$ cat src/rtl/keyscan_drv.sv
// Key matrix scanner: active-low column strobes, debounced press/release events via valid/ack.
// Optional ghost filtering of multi-row column samples: define KEYSCAN_GHOST_BLOCK_EN.
module keyscan_drv #(
  parameter int COLS   = 8,
  parameter int ROWS   = 4,
  parameter int DIV_W  = 4,
  parameter int DEB_N  = 3,
  parameter int CODE_W = 5
) (
  input  logic              clk,
  input  logic              rst_n,
  output logic [COLS-1:0]   col,
  input  logic [ROWS-1:0]   row,
  output logic [CODE_W-1:0] key_code,
  output logic              key_down,
  output logic              key_valid,
  input  logic              key_ack
);

  localparam int NK    = COLS * ROWS;
  localparam int COL_W = (COLS > 1) ? $clog2(COLS) : 1;
  localparam int ROW_W = (ROWS > 1) ? $clog2(ROWS) : 1;
  localparam logic [3:0] CNT_MAX = 4'(DEB_N - 1);

  logic [DIV_W-1:0]  div_cnt;
  logic [COL_W-1:0]  col_idx;
  logic [COL_W-1:0]  col_nxt;
  logic [COL_W-1:0]  samp_col;
  logic [ROWS-1:0]   row_s1;
  logic [ROWS-1:0]   row_s2;
  logic [ROWS-1:0]   sample;
  logic [NK-1:0]     stable;
  logic [3:0]        cnt [NK];

  logic              dwell_end;
  logic              ghost;
  logic              eval_en;
  logic [ROW_W-1:0]  eval_row;
  logic [CODE_W-1:0] eval_key;
  logic              eval_bit;

  assign dwell_end = &div_cnt;
  assign col_nxt   = !dwell_end ? col_idx :
                     (col_idx == COL_W'(COLS - 1)) ? '0 : col_idx + COL_W'(1);

`ifdef KEYSCAN_GHOST_BLOCK_EN
  // Two or more rows down in one column can hide a phantom key; skip that column.
  assign ghost = ($countones(sample) > 1);
`else
  assign ghost = 1'b0;
`endif

  // One row of the previously sampled column is evaluated per cycle at dwell counts 1..ROWS.
  assign eval_en  = (div_cnt >= DIV_W'(1)) && (div_cnt <= DIV_W'(ROWS)) && !ghost;
  assign eval_row = ROW_W'(div_cnt - DIV_W'(1));
  assign eval_key = CODE_W'(samp_col) * CODE_W'(ROWS) + CODE_W'(eval_row);
  assign eval_bit = sample[eval_row];

  // Handshake: key_valid holds with key_code/key_down stable until a cycle with
  // key_valid & key_ack; it drops on that edge and a new event may load one edge later.
  always_ff @(posedge clk or negedge rst_n) begin
    if (!rst_n) begin
      div_cnt   <= '0;
      col_idx   <= '0;
      col       <= '1;
      row_s1    <= '1;
      row_s2    <= '1;
      sample    <= '0;
      samp_col  <= '0;
      stable    <= '0;
      key_code  <= '0;
      key_down  <= 1'b0;
      key_valid <= 1'b0;
      for (int i = 0; i < NK; i++) cnt[i] <= '0;
    end else begin
      div_cnt <= div_cnt + DIV_W'(1);
      col_idx <= col_nxt;
      col     <= ~(COLS'(1) << col_nxt);
      row_s1  <= row;
      row_s2  <= row_s1;

      if (dwell_end) begin
        sample   <= ~row_s2;
        samp_col <= col_idx;
      end

      if (key_valid && key_ack) key_valid <= 1'b0;

      if (eval_en) begin
        if (eval_bit == stable[eval_key]) begin
          cnt[eval_key] <= '0;
        end else if (cnt[eval_key] < CNT_MAX) begin
          cnt[eval_key] <= cnt[eval_key] + 4'd1;
        end else if (!key_valid) begin
          key_code         <= eval_key;
          key_down         <= eval_bit;
          key_valid        <= 1'b1;
          stable[eval_key] <= eval_bit;
          cnt[eval_key]    <= '0;
        end
        // Register full: counter stays saturated so the change is retried next frame.
      end
    end
  end

endmodule

$ cat config.mk
export PLATFORM = ihp-sg13g2
export DESIGN_NAME = keyscan_drv
export DESIGN_NICKNAME = d
export VERILOG_FILES = /design/src/rtl/keyscan_drv.sv
export SDC_FILE = /design/constraint.sdc
export NUM_CORES = 1
export LEC_CHECK = 0
export BUFFER_PORTS_ARGS = -buffer_cell sg13g2_buf_2
export CAP_MARGIN = 20
export CORE_UTILIZATION = 25
export CTS_CLUSTER_DIAMETER = 40
export DETAILED_ROUTE_END_ITERATION = 8
export HOLD_SLACK_MARGIN = 0.06
export PLACE_DENSITY = 0.38
export SYNTH_ARGS = -nofsm -noshare
export SYNTH_HDL_FRONTEND = slang
export SYNTH_SLANG_ARGS = --single-unit
$ cat constraint.sdc
create_clock -name clk -period 3.9 [get_ports clk]
set_input_delay 0.975 -clock clk [delete_from_list [all_inputs] [get_ports clk]]
set_output_delay 0.975 -clock clk [all_outputs]
set_load 0.02 [all_outputs]
==> results.yml, run 1 <==
status:
  status: "complete, but fails checks"
  violations: "fanout limit"
detailed_routing:
  via_per_inst: 6.75
  ant_nets: 0
  drt_iter0_markers: 315
  vias: 6752
  drc: 0
  wirelength_um: 36900
  firstDrtPassIters: 4
  wire_per_inst_um: 36.9
clock_tree:
  clk_latency_ns: 0.38
  htree_num_levels: 5
  cts.sinks: 197
  cts_setup_buffers: 0
  cts-buffers-inserted: 49
  cts_buffer_depth: 3
  ctsHoldBuffers: 0
  root_buffer: "buf_8"
  postCtsResizedCells: 0
  clk_pin_slew_ns: 0.03
  cts_tree: "done"
critical_path:
  cp.required_ns: 4.15
  startpoint_type: "flop"
  path_class: "flop to flop"
  slowest_stage: "nor4_1"
  max_stage_delay_ns: 0.60
  cp_common_cell: "buf_1"
  path_max_fanout: 8
  path_cells: "buf_1 -> buf_1 -> mux4_1 -> inv_1 -> a221oi_1 -> or4_1 -> nor4_1 -> nor4_1 -> buf_2 -> buf_1 -> buf_1 -> nor2_1 -> nor2b_1"
  cp_top_family: "buffers and inverters"
  path_buf_inv: 6
  arrival_ns: 3.33
  setup.worst_path.end_class: "flop"
cells_and_area:
  utilization_pct: 27.4
  drive_above_1_share_pct: 8.10
  antenna_cells: 0
  final_cell_count_no_fill: 1000
  fillers: 4562
  nNetsFinal: 1004
  layout-area-overhead-vs-synth_pct: 8.93
timing:
  tightest_slew_ns: 0.754
  relSlewSlack_pct: 69.9
  rsz0062_at_grt: "false"
  finalSetupTns_ns: 0
  drv_fanout: 1
  fmax_mhz: 325
  finalMaxSlewViolations: 0
  final-setup-viol-count: 0
  final.setup.worst_slack_ns: 0.822
  hold_viol: 0
  whs_ns: 0.192
  fin_skew_ns: 0.00611
  min_period_over_period_pct: 78.9
  period_minus_slack_ns: 3.08
grt:
  grt_pass1_wl_um: 55100
  grt_pass1_vias: 7389
  antenna_found_initial: 0
  track_usage_pct: 5.54
  gr-total-overflow: 0
  grt_max_degree: 17
logic_synthesis:
  synth.net_count: 885
  avgSynthCellArea_um2: 19.6
  yosysMostFrequentCell: "dfrbpq_1"
  ys.flop_type: "dfrbpq_1"
  ys_seq_area_share_pct: 56.1
  syn_area_um2: 17200
  ys_top_cells_by_count: "197 x dfrbpq_1, 140 x o21ai_1, 78 x mux2_1, 63 x nor2b_1, 59 x nand2_1"
  netlist.area_leader.share_pct: 56.1
  synthTopCellsByArea: "dfrbpq_1 56%, mux2_1 8.2%, o21ai_1 7.4%"
  yosysWarnings: 1
  ys_seq_elements: 197
  syn_inst: 878
  yosysTopAreaCell: "dfrbpq_1"
  synthDistinctLibCells: 37
power_and_ir_drop:
  p_leak_nw: 3190
  ir_drop_v: 0.00236
  powerDensity_nw_per_um2: 248
place:
  io_buffers: 21
  placed_cells: 946
  place_ws_ns: 0.773
  routabilityCongestion: 0.438
  dp_hpwl_um: 27700
die:
  start_util_pct: 25.2
  n_tap_cell: 0
  die-area_um2: 88400
  die_w_um: 297
  die_h_um: 297
  core-area_um2: 68200
  io_pins: 22
  rows: 69
run:
  max-cap-violations: 0
min_path:
  holdCritPathClass: "flop to flop"
[cell type report]
type	count	area [µm²]	share of cell area (%)
Sequential cell	197	9650	51.5
Multi-Input combinational cell	581	6330	33.8
Clock buffer	49	1500	8.03
Timing Repair Buffer	138	1050	5.58
Inverter	30	169	0.901
Clock inverter	5	27.2	0.145
[report_power, final]
part | switching, mW | internal, mW
sequential | 0.00277 | 2.73
clock | 0.636 | 1.22
combinational | 0.0409 | 0.0119
[layout by cell type, fill, tap and decap left out, types with 3 or more instances in the layout]
cell type	synthesis	routed
a21oi_1	13	13
a221oi_1	8	8
a22oi_1	9	9
and2_1	11	11
and3_1	4	4
buf_1	17	114
buf_16	5	16
buf_2	21	24
buf_8	12	33
dfrbpq_1	197	197
inv_1	29	34
mux2_1	78	78
mux4_1	10	10
nand2_1	59	59
nand2b_1	14	14
nand3_1	29	29
nand3b_1	3	3
nand4_1	30	30
nor2_1	44	44
nor2_2	3	3
nor2b_1	63	63
nor3_1	17	17
nor4_1	4	4
o21ai_1	140	140
or2_1	24	24
or4_1	3	3
xnor2_1	5	5
[registers in the layout (all words and copies together) (netlist names), 4 cells and up]
name / count
cnt: 128
stable: 32
col: 8
key_code: 5
div_cnt: 4
row_s1: 4
row_s2: 4
sample: 4
[final timing paths]
kind | depth (start not counted) | slack, ns | start | endpoint
setup reg to reg | 13 | 0.82 | div_cnt[1]$_DFF_PN0_ | cnt[62]$_DFFE_PN0P_
setup / recovery | 13 | 0.82 | div_cnt[1]$_DFF_PN0_ | cnt[62]$_DFFE_PN0P_
max in group asynchronous | 5 | 2.05 | rst_n | cnt[88]$_DFFE_PN0P_
min in group asynchronous | 1 | 0.84 | rst_n | cnt[122]$_DFFE_PN0P_
hold / removal | 0 | 0.19 | row_s1[3]$_DFF_PN1_ | row_s2[3]$_DFF_PN1_
hold reg to reg | 0 | 0.19 | row_s1[3]$_DFF_PN1_ | row_s2[3]$_DFF_PN1_
[layer usage]
layer   global-route usage, %  wire [µm]  vias to the layer above  share of wire [%]
Metal1                      -          -                     3467                  -
Metal2                   12.5      18200                     3193                 49
Metal3                   9.88      18000                       92                 49
Metal4                 0.0241        638                        0                1.7
Metal5                      0          0                        -                  0
[through the flow]
stage	area (µm²)	power, mW
final	18700	4.65
after global routing	18700	4.78
after CTS	18700	4.68
after detailed placement	17200	2.81
after global placement	17200	2.81
after floorplan	17200	2.77
[logic make-up (layout without fill, tap and decap cells)]
logic type / count (synthesis) / count (layout) / synth area share, %
AOI/OAI and AO/OA: 173 / 173 / 9.55
xor gates and xnor gates: 6 / 6 / 0.507
buffers and inverters: 100 / 222 / 7.04
DFF: 197 / 197 / 56.1
muxes: 89 / 89 / 10.6
and+or+nand+nor: 313 / 313 / 16.2
(Power assumes the default switching activity.)
==> run 2, diff against run 1 <==
Settings changed: ABC_AREA from default to 1.
Clock period 3.9 ns to 3.2 ns, I/O delays scaled along.
==> run 2 against run 1 <==
Effect of this change:
- the flow still finishes with violations (fanout limit)
- worst setup slack lost 0.33 ns
- power grew 86%
- largest cell class unchanged
- sequential cell count is the same
- clock power grew 69%
- largest power group unchanged
==> results.yml, run 2 <==
status:
  status: "complete, but fails checks"
  violations: "fanout limit"
cells_and_area:
  largest_reg_flops: 128
  multiInputGateArea_um2: 8720
  fillers: 5692
  regArea_um2: 9650
  nNetsFinal: 1575
  drive_above_1_share_pct: 21.8
  top_register: "cnt"
  antenna_cells: 0
  layout_common_cells: "312 x nand2_1, 197 x dfrbpq_1, 181 x inv_1, 145 x nor2_1, 140 x nand2_2"
  final_cell_count_no_fill: 1571
  biggestRegsByFlops: "cnt: 128 flops, stable: 32 flops, col: 8 flops"
  layout-area-overhead-vs-synth_pct: 10.1
  layout_commonest_cell: "nand2_1"
critical_path:
  worstRegToRegCells: 18
  path_class: "flop to flop"
  path_cells: "nor2_2 -> buf_1 -> buf_1 -> nand2_1 -> o21ai_1 -> nor2_1 -> nor2_1 -> nor2_1 -> nand2_1 -> nor2_2 -> nand2_2 -> nand3_1 -> nand2_2 -> buf_2 -> buf_4 -> nor2b_2 -> nand2_2 -> nand2_2"
  cp-startpoint: "div_cnt[0]$_DFF_PN0_"
  r2r_start: "div_cnt[0]$_DFF_PN0_"
  setup.worst_path.end_class: "flop"
  r2r_slack_ns: 0.50
  slowest_stage: "dfrbpq_1"
  arrival_ns: 2.89
  worstSetupEndpoint: "cnt[56]$_DFFE_PN0P_"
  path_max_fanout: 8
  cp_common_cell: "nand2_2"
  startpoint_type: "flop"
  max_stage_delay_ns: 0.28
  r2r_end: "cnt[56]$_DFFE_PN0P_"
  cp.required_ns: 3.38
timing:
  hold_viol: 0
  relSlewSlack_pct: 79.4
  min_period_over_period_pct: 84.5
  drv_fanout: 1
  finalMaxSlewViolations: 0
  fmax_mhz: 370
  fin_skew_ns: 0.0129
  period_minus_slack_ns: 2.70
  final-setup-viol-count: 0
  rsz0062_at_grt: "false"
  finalSetupTns_ns: 0
  tightest_slew_ns: 0.515
grt:
  track_usage_pct: 6.08
  grtUsagemetal2_pct: 14.8
  grtUsagemetal4_pct: 0
  grt_max_degree: 17
  grt_pass1_wl_um: 72100
  grt.metal3_usage_pct: 9.99
  gr-total-overflow: 0
  grt_pass1_vias: 9616
  grt_busiest_layer: "Metal2"
  antenna_found_initial: 0
clock_tree:
  postCtsResizedCells: 0
  cts_tree: "done"
  ctsHoldBuffers: 0
  clk_pin_slew_ns: 0.02
  cts_buffer_depth: 3
  root_buffer: "buf_16"
  htree_num_levels: 5
  cts-buffers-inserted: 49
  clk_latency_ns: 0.31
  cts_setup_buffers: 0
  cts.sinks: 197
detailed_routing:
  drt_iter0_markers: 449
  vias: 9097
  wire_per_inst_um: 30.6
  ant_nets: 0
  wirelength_um: 48100
  drc: 0
  via_per_inst: 5.79
  firstDrtPassIters: 4
logic_synthesis:
  synth_xor_area_share_pct: 0.208
  netlist.area_leader.share_pct: 46.1
  ys_top_cells_by_count: "312 x nand2_1, 197 x dfrbpq_1, 176 x inv_1, 145 x nor2_1, 140 x nand2_2"
  syn_area_um2: 20900
  yosysWarnings: 1
  synth_compound_area_share_pct: 8.55
  ys_seq_elements: 197
  synthTopCellsByArea: "dfrbpq_1 46%, nand2_1 11%, nand2_2 7.3%"
  synthMuxAreaShare_pct: 0.173
  synth_comb_area_leader: "simple AND/OR/NAND/NOR gates"
  avgSynthCellArea_um2: 14.8
  synthDistinctLibCells: 32
  yosysTopAreaCell: "dfrbpq_1"
  ys.flop_type: "dfrbpq_1"
  ys_seq_area_share_pct: 46.1
  syn_inst: 1416
  yosysMostFrequentCell: "nand2_1"
  synth.net_count: 1423
  synth-simple-area-share_pct: 32.8
min_path:
  holdCritPathClass: "flop to flop"
place:
  dp_hpwl_um: 37200
  io_buffers: 21
  routabilityCongestion: 0.441
  placed_cells: 1517
power_and_ir_drop:
  ir_drop_v: 0.0161
  powerDensity_nw_per_um2: 376
  power.total_mw: 8.66
  p_leak_nw: 3870
die:
  die_h_um: 324
  rows: 76
  n_tap_cell: 0
  io_pins: 22
  start_util_pct: 25.2
  die_w_um: 324
  core-area_um2: 83000
  die-area_um2: 105000
run:
  max-cap-violations: 0
run 2: changes by cell type in the layout (fill, tap and decap cells not counted), sizes merged, moves of 77 or more:
cell and change:
nand2 +393, inv +157, nor2 +110, o21ai -87, nand3 +80, mux2 -77
run 2: power by group:
part / internal, mW / switching (mW) / total, mW
clock network: 2.22 / 0.927 / 3.15
registers: 3.93 / 0.221 / 4.15
logic: 0.564 / 0.795 / 1.36
total: 6.72 / 1.94 / 8.66
run 2: layout make-up:
type	instances	share of cell area (%)
Clock buffer	49	9.65
Sequential cell	197	41.9
Clock inverter	5	0.118
Multi-Input combinational cell	963	37.9
Inverter	187	4.75
Timing Repair Buffer	170	5.70
run 2: worst max-delay path: cells and delay by family (launching register included):
| family | cells | cell delay [ns] |
|---|---|---|
| flops | 1 | 0.28 |
| buf+inv | 4 | 0.86 |
| compound gates | 1 | 0.06 |
| simple gates | 13 | 1.39 |
run 2: stage by stage:
step                      hold slack [ns]  instance area (µm²)  util (%)  worst slack (ns)
after floorplan                     0.184                20900         -              1.58
after global placement              0.185                20800      25.0             0.432
after detailed placement            0.186                20800      25.0             0.398
after CTS                           0.192                23000      27.7             0.391
after global routing                0.193                23000      27.7             0.200
final                               0.190                23000      27.7             0.495
run 2: worst min path at each step:
| stage | start | endpoint | slack [ns] | cells after the start |
|---|---|---|---|---|
| final | row_s1[0]$_DFF_PN1_ | row_s2[0]$_DFF_PN1_ | 0.19 | 0 |
| after global routing | row_s1[0]$_DFF_PN1_ | row_s2[0]$_DFF_PN1_ | 0.19 | 0 |
| after CTS | row_s1[0]$_DFF_PN1_ | row_s2[0]$_DFF_PN1_ | 0.19 | 0 |
| after detailed placement | row_s1[0]$_DFF_PN1_ | row_s2[0]$_DFF_PN1_ | 0.19 | 0 |
| after global placement | row_s1[3]$_DFF_PN1_ | row_s2[3]$_DFF_PN1_ | 0.19 | 0 |
| after floorplan | row_s1[0]$_DFF_PN1_ | row_s2[0]$_DFF_PN1_ | 0.18 | 0 |
run 2: cells by family after synthesis:
| family | count (synthesis) |
|---|---|
| xor+xnor | 3 |
| mux | 2 |
| compound gates | 157 |
| buf+inv | 256 |
| simple gates | 801 |
| flops | 197 |
run 2: metal layers:
layer   part of all wire [%]  wire, µm  vias to the layer above
Metal5                 0.025        12                        -
Metal4                  0.76       364                        4
Metal3                    45     21800                       99
Metal2                    54     25900                     4149
Metal1                     -         -                     4845
==> run 3, diff against run 2 <==
Clock period 3.2 ns to 2.5 ns, I/O delays scaled along.
==> run 3 against run 2 <==
Effect of this change:
- the flow still finishes with violations (fanout limit)
- die area did not move
- cell count rose by 2.6%
- core utilization rose by 0.69 points
- critical endpoint is now key_down$_DFFE_PN0P_
==> results.yml, run 3 (synthesized netlist as in run 2, its figures left out) <==
cells_and_area:
  final_cell_count_no_fill: 1612
  utilization_pct: 28.4
  top_register: "cnt"
  drive_above_1_share_pct: 23.6
  layout-area-overhead-vs-synth_pct: 12.8
  antenna_cells: 0
  layout_common_cells: "312 x nand2_1, 196 x dfrbpq_1, 181 x inv_1, 145 x nor2_1, 141 x buf_1"
  biggestRegsByFlops: "cnt: 128 flops, stable: 32 flops, col: 8 flops"
  nNetsFinal: 1616
  layout_commonest_cell: "nand2_1"
  largest_reg_flops: 128
  fillers: 5711
  regArea_um2: 9650
  multiInputGateArea_um2: 8720
min_path:
  holdCritPathClass: "flop to flop"
clock_tree:
  cts-buffers-inserted: 49
  clk_latency_ns: 0.30
  cts.sinks: 197
  root_buffer: "buf_16"
  cts_tree: "done"
  cts_buffer_depth: 3
  clk_pin_slew_ns: 0.02
  ctsHoldBuffers: 0
  htree_num_levels: 5
critical_path:
  slowest_stage: "dfrbpq_1"
  path_class: "flop to flop"
  path_cells: "buf_2 -> inv_4 -> nand2_2 -> buf_1 -> nor2b_1 -> nor2_1 -> nand2_2 -> nand2_2 -> nand2_2 -> nor2_2 -> nand3_1 -> nand2_2 -> and3_1 -> buf_1 -> buf_1 -> nor2_1 -> a21oi_1"
  setup.worst_path.end_class: "flop"
  path_buf_inv: 5
  max_stage_delay_ns: 0.28
  startpoint_type: "flop"
  path_max_fanout: 8
  cp_top_family: "simple AND/OR/NAND/NOR gates"
  cp.required_ns: 2.66
  arrival_ns: 2.39
  cp_common_cell: "nand2_2"
detailed_routing:
  drt_iter0_markers: 401
  metal3_length_um: 21600
  ant_nets: 0
  drc: 0
  via_per_inst: 5.71
  wire_per_inst_um: 30.0
  vias: 9211
  firstDrtPassIters: 4
  wirelength_um: 48400
  wl_metal2_um: 26500
  dr_wl_metal4_um: 337
power_and_ir_drop:
  combPwrFrac_pct: 16.3
  swShare_pct: 22.4
  p_clk_share_pct: 36.3
  p_leak_nw: 3830
  internal_power_mw: 8.66
  ir_drop_v: 0.00631
  p_sw_mw: 2.51
  powerDensity_nw_per_um2: 473
  power.total_mw: 11.2
  pwr-share-seq_pct: 47.5
die:
  rows: 76
  die_h_um: 324
  io_pins: 22
  n_tap_cell: 0
  core-area_um2: 83000
  start_util_pct: 25.2
  die_w_um: 324
  die-area_um2: 105000
place:
  io_buffers: 21
  placed_cells: 1550
  dp_hpwl_um: 37500
  routabilityCongestion: 0.437
timing:
  tightest_slew_ns: 0.447
  relSlewSlack_pct: 82.2
  drv_fanout: 1
  fin_skew_ns: 0.00814
  final-setup-viol-count: 0
  period_minus_slack_ns: 2.23
  finalMaxSlewViolations: 0
  min_period_over_period_pct: 89.3
  hold_viol: 0
  fmax_mhz: 448
status:
  status: "complete, but fails checks"
  violations: "fanout limit"
grt:
  track_usage_pct: 6.07
  antenna_found_initial: 0
  gr-total-overflow: 0
  grt_pass1_wl_um: 72300
  grt_max_degree: 17
  grt_pass1_vias: 9729
run:
  max-cap-violations: 0
## run 3: cell count changes in the layout (fill, tap and decap cells not counted)
cell / delta
dfrbpq_2: +1
buf_8: +12
dfrbpq_1: -1
buf_4: +6
buf_2: +18
buf_1: +5
## run 3: worst paths after layout
kind	from	end	slack, ns	depth (start not counted)
worst max-delay path	div_cnt[1]$_DFF_PN0_	key_down$_DFFE_PN0P_	0.27	17
worst min-delay path	row_s1[3]$_DFF_PN1_	row_s2[3]$_DFF_PN1_	0.19	0
worst max register to register	div_cnt[1]$_DFF_PN0_	key_down$_DFFE_PN0P_	0.27	17
worst min register to register	row_s1[3]$_DFF_PN1_	row_s2[3]$_DFF_PN1_	0.19	0
max in group asynchronous	rst_n	stable[21]$_DFFE_PN0P_	1.22	4
min in group asynchronous	rst_n	cnt[55]$_DFFE_PN0P_	0.81	2
## run 3: timing repair
action / CTS / global route
setup buffers: 0 / 8
gates resized for setup: 0 / 5
endpoints found under the hold margin: 0 / 0
setup endpoints to repair: 0 / 143
## run 3: per-layer routing
| metal | track usage, % | share of wire [%] |
|---|---|---|
| Metal2 | 14.7 | 55 |
| Metal3 | 10.0 | 45 |
| Metal4 | 0 | 0.70 |
| Metal5 | 0 | 0 |
## run 3: final cells by class
| cell class | count | area share [%] |
|---|---|---|
| Timing Repair Buffer | 211 | 7.97 |
| Inverter | 187 | 4.64 |
| Clock inverter | 5 | 0.115 |
| Sequential cell | 197 | 40.9 |
| Clock buffer | 49 | 9.42 |
| Multi-Input combinational cell | 963 | 37.0 |
## run 3: stage by stage
step                setup TNS (ns)  hold slack, ns  worst slack (ns)  instance area [µm²]
finish                           0           0.189             0.268                23600
global route               -0.0472           0.189          -0.00987                23600
CTS                              0           0.186            0.0458                23500
detailed placement               0           0.184            0.0808                21300
global placement                 0           0.185            0.0510                21300
floorplan                        0           0.184             0.875                20900
## run 3: power groups by stage
stage / clock [mW] / combinational (mW) / sequential (mW)
global placement: 0 / 1.82 / 5.34
finish: 4.05 / 1.82 / 5.30
floorplan: 0 / 1.39 / 5.26
detailed placement: 0 / 1.83 / 5.34
global route: 4.22 / 2.04 / 5.36
CTS: 4.10 / 1.83 / 5.31
## run 3: worst reg2reg max path, stage delays in order (launching register included)
cell	delay [ns]
dfrbpq_1	0.28
buf_2	0.17
inv_4	0.05
nand2_2	0.06
buf_1	0.16
nor2b_1	0.06
nor2_1	0.08
nand2_2	0.07
nand2_2	0.05
nand2_2	0.06
nor2_2	0.07
nand3_1	0.11
nand2_2	0.11
and3_1	0.23
buf_1	0.19
buf_1	0.18
nor2_1	0.07
a21oi_1	0.09
